===== config.mk =====
export PLATFORM = asap7
export DESIGN_NAME = bridge_arbiter
export DESIGN_NICKNAME = d
export VERILOG_FILES = /design/src/rtl/bridge_arbiter.sv
export SDC_FILE = /design/constraint.sdc
export NUM_CORES = 1
export LEC_CHECK = 0
export BUFFER_PORTS_ARGS = -buffer_cell BUFx4_ASAP7_75t_R
export CAP_MARGIN = 10
export CORE_ASPECT_RATIO = 0.7
export CORE_MARGIN = 2
export CORE_UTILIZATION = 30
export CORNER = TC
export DETAILED_ROUTE_END_ITERATION = 10
export GPL_TIMING_DRIVEN = 0
export SLEW_MARGIN = 30
export SYNTH_ARGS = -nofsm -noshare
export SYNTH_HDL_FRONTEND = slang
export SYNTH_SLANG_ARGS = --single-unit

===== constraint.sdc =====
# times in ps, capacitances in fF
create_clock -name clk -period 1296 [get_ports clk]
set_clock_uncertainty 10 [all_clocks]
set_input_delay 64.8 -clock clk [delete_from_list [all_inputs] [get_ports clk]]
set_output_delay 64.8 -clock clk [all_outputs]
set_load 1 [all_outputs]

===== src/rtl/bridge_arbiter.sv =====
// bridge_arbiter: shares one single-outstanding DRAM bridge command port
// between two requesters. Each requester owns a one-deep pending slot; a
// round-robin FSM issues one slot at a time, waits for the bridge
// completion and returns the result to the owner of that slot.
module bridge_arbiter #(
    parameter int ADDR_W = 8,
    parameter int DATA_W = 32
) (
    input  logic                clk,
    input  logic                rst,
    input  logic [1:0]          rq_valid,
    input  logic [1:0]          rq_r_wb,
    input  logic [2*ADDR_W-1:0] rq_addr,
    input  logic [2*DATA_W-1:0] rq_wdata,
    output logic [1:0]          rq_busy,
    output logic [1:0]          rsp_valid,
    output logic [DATA_W-1:0]   rsp_rdata,
    output logic                C_in_valid,
    output logic                C_r_wb,
    output logic [ADDR_W-1:0]   C_addr,
    output logic [DATA_W-1:0]   C_data_w,
    input  logic                C_out_valid,
    input  logic [DATA_W-1:0]   C_data_r
);

    typedef enum logic [1:0] {
        S_IDLE,
        S_ISSUE,
        S_WAIT,
        S_RESP
    } state_e;

    state_e state_q, state_d;
    logic   grant_q, grant_d;
    logic   ptr_q, ptr_d;

    // Pending command slots, one per requester.
    logic [1:0]             slot_full_q, slot_full_d;
    logic [1:0]             slot_r_wb_q, slot_r_wb_d;
    logic [1:0][ADDR_W-1:0] slot_addr_q, slot_addr_d;
    logic [1:0][DATA_W-1:0] slot_wdata_q, slot_wdata_d;

    // Command fields presented to the bridge and the captured response.
    logic              c_r_wb_q, c_r_wb_d;
    logic [ADDR_W-1:0] c_addr_q, c_addr_d;
    logic [DATA_W-1:0] c_data_w_q, c_data_w_d;
    logic [DATA_W-1:0] rsp_rdata_q, rsp_rdata_d;

    // A slot being retired this cycle is free to take a new command.
    always_comb begin
        rq_busy = slot_full_q;
        if (state_q == S_RESP) begin
            rq_busy[grant_q] = 1'b0;
        end
    end

    // Slot bookkeeping: retire the granted slot in RESP, then accept loads
    // (a load in the same cycle overrides the retire).
    always_comb begin
        // NOTE: every combinational output gets a default first so no path leaves it unassigned (no latch).
        slot_full_d  = slot_full_q;
        slot_r_wb_d  = slot_r_wb_q;
        slot_addr_d  = slot_addr_q;
        slot_wdata_d = slot_wdata_q;
        for (int i = 0; i < 2; i++) begin
            if (state_q == S_RESP && grant_q == 1'(i)) begin
                slot_full_d[i] = 1'b0;
            end
            if (rq_valid[i] && !rq_busy[i]) begin
                slot_full_d[i]  = 1'b1;
                slot_r_wb_d[i]  = rq_r_wb[i];
                slot_addr_d[i]  = rq_addr[i*ADDR_W +: ADDR_W];
                slot_wdata_d[i] = rq_wdata[i*DATA_W +: DATA_W];
            end
        end
    end

    // Arbitration FSM: next state, grant, bridge fields and pulse outputs.
    always_comb begin
        state_d     = state_q;
        grant_d     = grant_q;
        ptr_d       = ptr_q;
        c_r_wb_d    = c_r_wb_q;
        c_addr_d    = c_addr_q;
        c_data_w_d  = c_data_w_q;
        rsp_rdata_d = rsp_rdata_q;
        C_in_valid  = 1'b0;
        rsp_valid   = 2'b00;
        case (state_q)
            S_IDLE: begin
                if (|slot_full_q) begin
                    // Both pending: round-robin pointer decides; otherwise the full one.
                    grant_d    = (&slot_full_q) ? ptr_q : ~slot_full_q[0];
                    c_r_wb_d   = slot_r_wb_q[grant_d];
                    c_addr_d   = slot_addr_q[grant_d];
                    c_data_w_d = slot_wdata_q[grant_d];
                    state_d    = S_ISSUE;
                end
            end
            S_ISSUE: begin
                C_in_valid = 1'b1;
                state_d    = S_WAIT;
            end
            S_WAIT: begin
                if (C_out_valid) begin
                    rsp_rdata_d = c_r_wb_q ? C_data_r : '0;
                    state_d     = S_RESP;
                end
            end
            S_RESP: begin
                rsp_valid[grant_q] = 1'b1;
                ptr_d              = ~grant_q;
                state_d            = S_IDLE;
            end
            default: state_d = S_IDLE;
        endcase
    end

    // State and datapath registers.
    always_ff @(posedge clk or posedge rst) begin
        if (rst) begin
            state_q      <= S_IDLE;
            grant_q      <= 1'b0;
            ptr_q        <= 1'b0;
            slot_full_q  <= '0;
            // NOTE: slot payloads are only a few flops, so they are reset too; nothing reads them while empty.
            slot_r_wb_q  <= '0;
            slot_addr_q  <= '0;
            slot_wdata_q <= '0;
            c_r_wb_q     <= 1'b0;
            c_addr_q     <= '0;
            c_data_w_q   <= '0;
            rsp_rdata_q  <= '0;
        end else begin
            // NOTE: non-blocking assignments so every flop samples the pre-edge values.
            state_q      <= state_d;
            grant_q      <= grant_d;
            ptr_q        <= ptr_d;
            slot_full_q  <= slot_full_d;
            slot_r_wb_q  <= slot_r_wb_d;
            slot_addr_q  <= slot_addr_d;
            slot_wdata_q <= slot_wdata_d;
            c_r_wb_q     <= c_r_wb_d;
            c_addr_q     <= c_addr_d;
            c_data_w_q   <= c_data_w_d;
            rsp_rdata_q  <= rsp_rdata_d;
        end
    end

    assign C_r_wb    = c_r_wb_q;
    assign C_addr    = c_addr_q;
    assign C_data_w  = c_data_w_q;
    assign rsp_rdata = rsp_rdata_q;

endmodule


==> out/results.tsv, run 1 <==
metric	value	unit
status	complete, no violations	
dieArea	609.0	µm²
hold-path-endpoint	slot_r_wb_q[0]	
start_util	30.54	%
layout-drive-gt1-share	41.90	%
insertion_delay	80	ps
htree_levels	4	
avgViaCountPerCell	7.049	
syn_area	127.6	µm²
r2r_slack	1020	ps
fp.coreArea	417.9	µm²
gp_routability_congestion	0.5597	
syn_area_per_cell	0.1554	µm²
final-setup-viol-count	0	
register_area	61.03	µm²
yosysSeqAreaShare	47.82	%
rows	63	
hold_viol	0	
rr_worst_depth	4	
slew_viol_final	0	
drc	0	
layout_min_cycle_time	375.5	ps
wl_m3	1.566	mm
slowest_stage	DFFASRHQNx1	
drt-pass1-iter-count	4	
cts_buffer_depth	2	
worst_pin_slew	81.92	ps
grt_max_degree	43	
crit_required	1221	ps
end_kind	output pin	
relSlewSlack	74.40	%
yosys_warnings	1	
fillers	2088	
grt_pass1_wl	5.216	mm
area_delta_synth_final	32.41	%
track_usage	6.954	%
path_cells	BUFx12f -> NOR2x2 -> BUFx3 -> AND2x2 -> BUFx4	
rr_startpoint	grant_q	
startpoint_type	flip-flop	
fmax	2663	MHz
wl_m4	399	µm
wl_m2	1.413	mm
dpl.cell_count	1307	
instances_no_fill	1355	
cp_num_buf_inv	3	
holdPathStages	2	
power_density	5647	nW/µm²
tns	0	ps
clkSinkCount	161	
die_h	21.26	µm
vias	9552	
port_buffers	196	
die_w	28.65	µm
final_area	169.0	µm²
ys_types	28	
diodes	0	
path_clk_slew	14	ps
cts_resized	0	
critical_path.top_delay_family	buffers and inverters	
wirelength	3.569	mm
ys_ff_latch	161	
cts_buffers	17	
cts_root_buffer	BUFx8	
dp_hpwl	2.811	mm
rsz0062_at_grt	no	
nets	1335	
final_antenna_net_count	0	
leakage	125.9	nW
grt_pass1_vias	8610	
multiInputGateArea	51.06	µm²
cp.arrival	301	ps
place_area	160.0	µm²
criticalPathCategory	flip-flop to output pin	
cts_tree	built	
peakVddDrop	1.815	mV
netlist_instances	821	
boundaryPins	197	
cp_max_fo	10	
grt-ovfl-total	0	
fin_hold_ws	3.963	ps
drt_iter0_markers	194	
min-delay-start	rq_r_wb[0]	
cpPeakStageDelay	80	ps
drv_cap	0	
period_share	28.97	%
wl_per_cell	2.634	µm
hold_class	input port to flip-flop	
rr_endpoint	slot_addr_q[2]	
## cells by family (layout without fill, tap and decap cells)
family / after synthesis / count (layout) / share of synthesized area (%)
XOR/XNOR: 1 / 1 / 0.1257
AO/OA/AOI/OAI: 325 / 325 / 32.72
flip-flops: 161 / 161 / 47.82
other: 1 / 161 / 0.03427
AND/OR/NAND/NOR: 88 / 88 / 7.163
buffers and inverters: 245 / 493 / 12.13
## synth_stat cells
master,n,area [µm²]
BUFx3,12,1.050
AND2x2,3,0.2624
AO31x2,41,9.564
INVx1,158,6.911
OA211x2,41,4.782
AO21x1,32,2.799
INVx2,2,0.1166
BUFx2,52,3.791
AOI21x1,42,4.899
BUFx12f,5,1.312
OAI21x1,43,5.016
NOR2x2,3,0.4374
BUFx4f,1,0.1166
OR3x2,1,0.1021
AND5x1,32,3.732
AO221x1,41,5.978
AND2x4,1,0.1458
OR3x1,42,3.674
XOR2x2,1,0.1604
OA21x2,84,8.573
BUFx6f,15,2.187
TIEHIx1,1,0.04374
NAND2x2,1,0.1458
DFFASRHQNx1,161,61.03
NOR2x1,2,0.1750
OR2x2,2,0.1750
NOR3x2,1,0.2916
AOI22x1,1,0.1458
## worst max path at each step
| stage | start | slack, ps | to | cells past startpoint |
|---|---|---|---|---|
| floorplan | rst | 783 | C_addr[0] | 1 |
| global placement | rst | 607 | slot_wdata_q[17] | 2 |
| detailed placement | state_q[0] | 1004 | rsp_valid[0] | 5 |
| CTS | state_q[0] | 916 | rsp_valid[0] | 5 |
| global route | state_q[0] | 910 | rsp_valid[0] | 5 |
| finish | state_q[0] | 921 | rsp_valid[0] | 5 |
## power breakdown
| part | total [mW] | switching [mW] | internal (mW) | leakage [nW] |
|---|---|---|---|---|
| Combinational | 0.489 | 0.232 | 0.256 | 86.2 |
| Sequential | 0.295 | 0.0360 | 0.259 | 29.0 |
| Clock | 0.171 | 0.0728 | 0.0980 | 10.7 |
## state kept, by name (all words and copies together), names as in the netlist
register      cells
grant_q           1
ptr_q             1
slot_addr_q      16
slot_wdata_q     64
state_q           2
C_addr            8
rsp_rdata        32
slot_full_q       2
C_data_w         32
slot_r_wb_q       2
C_r_wb            1
## cell usage in the layout (no fill, tap or decap), types with 15 or more instances in the layout
cell and count:
AO221x1 41, AND5x1 32, AOI21x1 42, INVx1 157, OA21x2 84, BUFx4 196
DFFASRHQNx1 161, AO31x2 41, OR3x1 42, OAI21x1 43, OA211x2 41, BUFx2 69
AO21x1 32, TIEHIx1 161, BUFx16f 17, BUFx6f 15
## layer usage
layer	GRT usage [%]	part of all wire [%]	up-vias
M5	2.393	5.3	0
M4	3.528	11	157
M1	-	-	3486
M6	0	0	0
M2	15.74	40	5312
M3	12.64	44	597
M7	0	0	-
## final cells by class
class                      count  share of cell area [%]
multi-input combinational    414                   30.22
buffer                        85                   5.004
tie                          161                   4.167
inverter                     160                   4.185
clock inverter                13                   1.337
timing repair buffer         216                   13.49
tap                          126                   2.174
clock buffer                  19                   3.305
sequential                   161                   36.12
## through the flow
| stage | util [%] | worst slack, ps | power, mW |
|---|---|---|---|
| global route | 40.43 | 910.0 | 0.9905 |
| CTS | 40.43 | 916.2 | 0.9622 |
| floorplan | - | 783.4 | 0.6603 |
| global placement | 37.88 | 607.5 | 0.7868 |
| finish | 40.43 | 920.5 | 0.9543 |
| detailed placement | 38.28 | 1004 | 0.7902 |
## timing repair
item | in CTS | in global routing
endpoints found under the hold margin | 30 | 0
setup buffers | 0 | 0
hold buffers | 16 | 0
Power figures use the tool's default switching activity.
==> run 2, diff against run 1 <==
==> constraint.sdc (replaced) <==
# times in ps, capacitances in fF
create_clock -name clk -period 308 [get_ports clk]
set_clock_uncertainty 10 [all_clocks]
set_input_delay 15.4 -clock clk [delete_from_list [all_inputs] [get_ports clk]]
set_output_delay 15.4 -clock clk [all_outputs]
set_load 1 [all_outputs]
==> out/results.tsv, run 2 (synthesized netlist as in run 1, its figures left out) <==
metric	value	unit
htree_levels	4	
grt_pass1_wl	5.629	mm
startpoint	grant_q	
boundaryPins	197	
register_area	61.03	µm²
layout_min_cycle_time	295.8	ps
port_buffers	196	
drt_iter0_markers	220	
cts_root_buffer	BUFx8	
cts_buffers	17	
clkSinkCount	161	
rr_endpoint	slot_addr_q[4]	
dpl.cell_count	1306	
hold_viol	0	
crit_required	357	ps
start_util	30.54	%
drv_cap	0	
fillers	2143	
wl_per_cell	2.332	µm
layout_commonest_cell	BUFx2	
grt_pass1_vias	9906	
cp.arrival	345	ps
final-setup-viol-count	0	
cts_tree	built	
criticalPathCategory	flip-flop to flip-flop	
rows	63	
die_h	21.26	µm
mostFrequentLayoutCells	332 x BUFx2, 196 x BUFx4, 161 x DFFASRHQNx1, 161 x TIEHIx1, 157 x INVx1	
final_antenna_net_count	0	
worst_pin_slew	153.7	ps
cts_buffer_depth	2	
grt-ovfl-total	0	
r2r_slack	12	ps
vias	10730	
layout-drive-gt1-share	52.21	%
rr_worst_depth	6	
slew_viol_final	0	
cp_max_fo	10	
fmax	3381	MHz
gp_routability_congestion	0.5676	
fp.coreArea	417.9	µm²
end_kind	flip-flop	
nets	1602	
track_usage	7.421	%
rsz0062_at_grt	no	
diodes	0	
peakVddDrop	7.287	mV
drc	0	
dp_hpwl	2.816	mm
leakage	144.4	nW
status	complete, no violations	
wirelength	3.778	mm
path_clk_slew	14	ps
hold_class	input port to flip-flop	
dieArea	609.0	µm²
grt_max_degree	63	
cts_resized	0	
multiInputGateArea	51.06	µm²
instances_no_fill	1620	
drt-pass1-iter-count	4	
largest_reg_flops	64	
insertion_delay	82	ps
endpoint	slot_addr_q[4]	
power_density	22350	nW/µm²
relSlewSlack	51.98	%
final_util	44.86	%
avgViaCountPerCell	6.624	
period_share	96.04	%
rr_startpoint	grant_q	
area_delta_synth_final	46.90	%
startpoint_type	flip-flop	
top_register	slot_wdata_q	
die_w	28.65	µm
run 2: cell types whose count changed in the layout (fill, tap and decap cells not counted), sizes merged:
| cell | delta |
|---|---|
| BUF | +271 |
| CKINVDC | -4 |
| INV | -2 |
run 2: cell type report:
class | instances | share of cell area, %
flip-flops and latches | 161 | 32.56
well taps | 126 | 1.960
plain buffers | 84 | 4.464
tie cells | 161 | 3.756
clock buffers | 23 | 3.383
inverters | 160 | 3.803
clock inverters | 7 | 0.3111
multi-input cells | 414 | 27.24
repair buffers | 484 | 22.53
run 2: repair_timing:
action,CTS,global route
pin swaps,1,0
setup buffers,4,2
hold endpoints to repair,187,5
setup endpoints to repair,3,1
hold buffers,269,10
run 2: critical path: stages (launching register included):
cell and delay (ps):
DFFASRHQNx1 74, BUFx3 33, AND2x2 32, AOI22x1 44, BUFx6f 35, OA21x2 23
BUFx2 17
run 2: report_power, final:
group	total, mW	switching, mW	internal (mW)
Sequential	1.24	0.151	1.09
Combinational	2.24	1.03	1.21
Clock	0.711	0.270	0.441
run 2: worst min path at each step:
stage,depth (start not counted),from,to,slack (ps)
after floorplan,1,rq_addr[0],slot_addr_q[0],16
after global placement,2,rq_wdata[23],slot_wdata_q[23],40
after detailed placement,2,rst,rsp_rdata[26],19
after CTS,4,rq_wdata[42],slot_wdata_q[42],-27
after global routing,3,rq_valid[0],slot_full_q[0],1
final,3,rq_valid[0],slot_full_q[0],3
run 2: metrics by stage:
step	power [mW]	cell area, µm²	setup WS [ps]	setup TNS (ps)	hold WS [ps]
after floorplan	2.775	134.6	72.26	0	16.07
after global placement	3.305	158.3	-40.76	-4602	40.19
after detailed placement	3.325	159.7	39.86	0	18.64
after CTS	4.205	186.6	7.772	0	-26.79
after global routing	4.346	187.5	6.867	0	1.182
final	4.189	187.5	12.21	0	2.957
run 2: metal layers:
metal  track usage [%]  vias to the layer above  routed length [µm]
M2               16.79                     5933                1490
M7                   0                        -                   0
M1                   -                     4018                   -
M6                   0                        0                   0
M4               3.315                      162                 387
M5               2.224                        4                 156
M3               14.08                      614                1742
==> run 3, diff against run 2 <==
--- a/config.mk
+++ b/config.mk
@@ -8,11 +8,12 @@
 export BUFFER_PORTS_ARGS = -buffer_cell BUFx4_ASAP7_75t_R
 export CAP_MARGIN = 10
 export CORE_ASPECT_RATIO = 0.7
-export CORE_MARGIN = 2
-export CORE_UTILIZATION = 30
+export CORE_MARGIN = 1.2
+export CORE_UTILIZATION = 25
 export CORNER = TC
 export DETAILED_ROUTE_END_ITERATION = 10
 export GPL_TIMING_DRIVEN = 0
+export PLACE_DENSITY_LB_ADDON = 0.15
 export SLEW_MARGIN = 30
 export SYNTH_ARGS = -nofsm -noshare
 export SYNTH_HDL_FRONTEND = slang
==> out/results.tsv, run 3 (synthesized netlist as in run 1, its figures left out) <==
metric	value	unit
status	complete, no violations	
total_power	4.202	mW
grt_pass1_wl	5.743	mm
rows	69	
startpoint	state_q[0]	
cts_tree	built	
diodes	0	
cp.depth	4	
crit_required	283	ps
p_int	2.742	mW
fillers	2566	
fp.coreArea	502.0	µm²
slowest_stage	DFFASRHQNx1	
cp.arrival	268	ps
wirelength	3.875	mm
die_w	29.40	µm
hold_viol	0	
cts_root_buffer	BUFx8	
layout_min_cycle_time	293.9	ps
cp_num_buf_inv	3	
rr_endpoint	slot_addr_q[5]	
fin_hold_ws	1.307	ps
start_util	25.42	%
top_register	slot_wdata_q	
leakage	145.6	nW
cpPeakStageDelay	71	ps
place_area	160.6	µm²
grt_max_degree	73	
slew_viol_final	0	
dpl.cell_count	1352	
gp_routability_congestion	0.5491	
rsz0062_at_grt	no	
avgViaCountPerCell	6.436	
clockPowerShare	16.9	%
path_clk_slew	13	ps
drv_cap	0	
area_delta_synth_final	49.24	%
power_density	22060	nW/µm²
cp_max_fo	10	
die_h	21.30	µm
instances_no_fill	1696	
track_usage	7.476	%
drc	0	
p_comb_share	53.7	%
grt-ovfl-total	0	
cts_buffer_depth	2	
criticalPathCategory	flip-flop to output pin	
layout_commonest_cell	BUFx2	
mostFrequentLayoutCells	364 x BUFx2, 196 x BUFx4, 161 x DFFASRHQNx1, 161 x TIEHIx1, 157 x INVx1	
critical_path.top_delay_family	buffers and inverters	
r2r_slack	15	ps
final_util	37.94	%
final_antenna_net_count	0	
nets	1630	
clkSinkCount	161	
path_cells	BUFx3 -> NOR3x2 -> BUFx6f -> BUFx4	
htree_levels	4	
grt_pass1_vias	9999	
vias	10920	
drt-pass1-iter-count	4	
final_area	190.5	µm²
insertion_delay	85	ps
port_buffers	196	
boundaryPins	197	
period_share	95.42	%
drt_iter0_markers	177	
startpoint_type	flip-flop	
swShare	34.73	%
p_switching	1.459	mW
dieArea	626.4	µm²
end_kind	output pin	
hold_class	input port to flip-flop	
fmax	3403	MHz
largest_reg_flops	64	
peakVddDrop	7.923	mV
worst_pin_slew	137.2	ps
relSlewSlack	57.13	%
cts_buffers	17	
dp_hpwl	2.793	mm
rr_startpoint	state_q[0]	
endpoint	rsp_valid[1]	
rr_worst_depth	7	
wl_per_cell	2.285	µm
cts_resized	0	
power_frac_seq	29.4	%
final-setup-viol-count	0	
layout-drive-gt1-share	53.12	%
run 3: per-layer routing:
layer	vias up	routed length (µm)	share of wire, %	global-route usage [%]
M5	0	134	3.5	1.852
M3	526	1754	45	13.77
M6	0	0	0	0
M7	-	0	0	0
M4	160	287	7.4	2.689
M2	6154	1698	44	18.42
M1	4075	-	-	-
run 3: area by class of cell:
cell class,instances,area [µm²],area share (%)
sequential,161,61.03,32.04
multi-input combinational,414,51.06,26.81
timing repair buffer,512,43.90,23.05
buffer,84,8.369,4.394
inverter,160,7.130,3.743
tie,161,7.042,3.697
clock buffer,24,6.284,3.299
tap,173,5.045,2.649
clock inverter,7,0.5978,0.3139
run 3: power groups by stage:
stage | Combinational (mW) | Clock [mW] | Sequential [mW]
after floorplan | 1.54 | 0 | 1.24
after global placement | 2.07 | 0 | 1.26
after global routing | 2.38 | 0.745 | 1.25
after CTS | 2.26 | 0.721 | 1.24
final | 2.25 | 0.711 | 1.24
after detailed placement | 2.07 | 0 | 1.25
run 3: repair_timing:
item	4_1_cts	5_1_grt
endpoints found under the setup margin	2	1
hold buffers	279	30
setup buffers	3	2
endpoints found under the hold margin	206	24
pin swaps	1	0
run 3: how the worst min path moves through the flow:
stage,endpoint,startpoint,cells past startpoint
floorplan,slot_addr_q[0],rq_addr[0],1
global placement,slot_wdata_q[23],rq_wdata[23],2
detailed placement,rsp_rdata[26],rst,2
CTS,rsp_rdata[5],C_data_r[5],3
global route,slot_wdata_q[17],rq_wdata[17],5
finish,slot_wdata_q[44],rq_wdata[44],6
run 3: per-stage QoR:
stage | worst slack, ps | setup TNS, ps
global placement | -62.02 | -7108
floorplan | 72.26 | 0
finish | 14.12 | 0
detailed placement | 36.97 | 0
global route | 0.1301 | 0
CTS | 0.1709 | 0
run 3: tightest hold or removal path: cells and delay by family:
kind	cells	cell delay [ps]
buffers and inverters	4	63
AOI/OAI and AO/OA	2	30
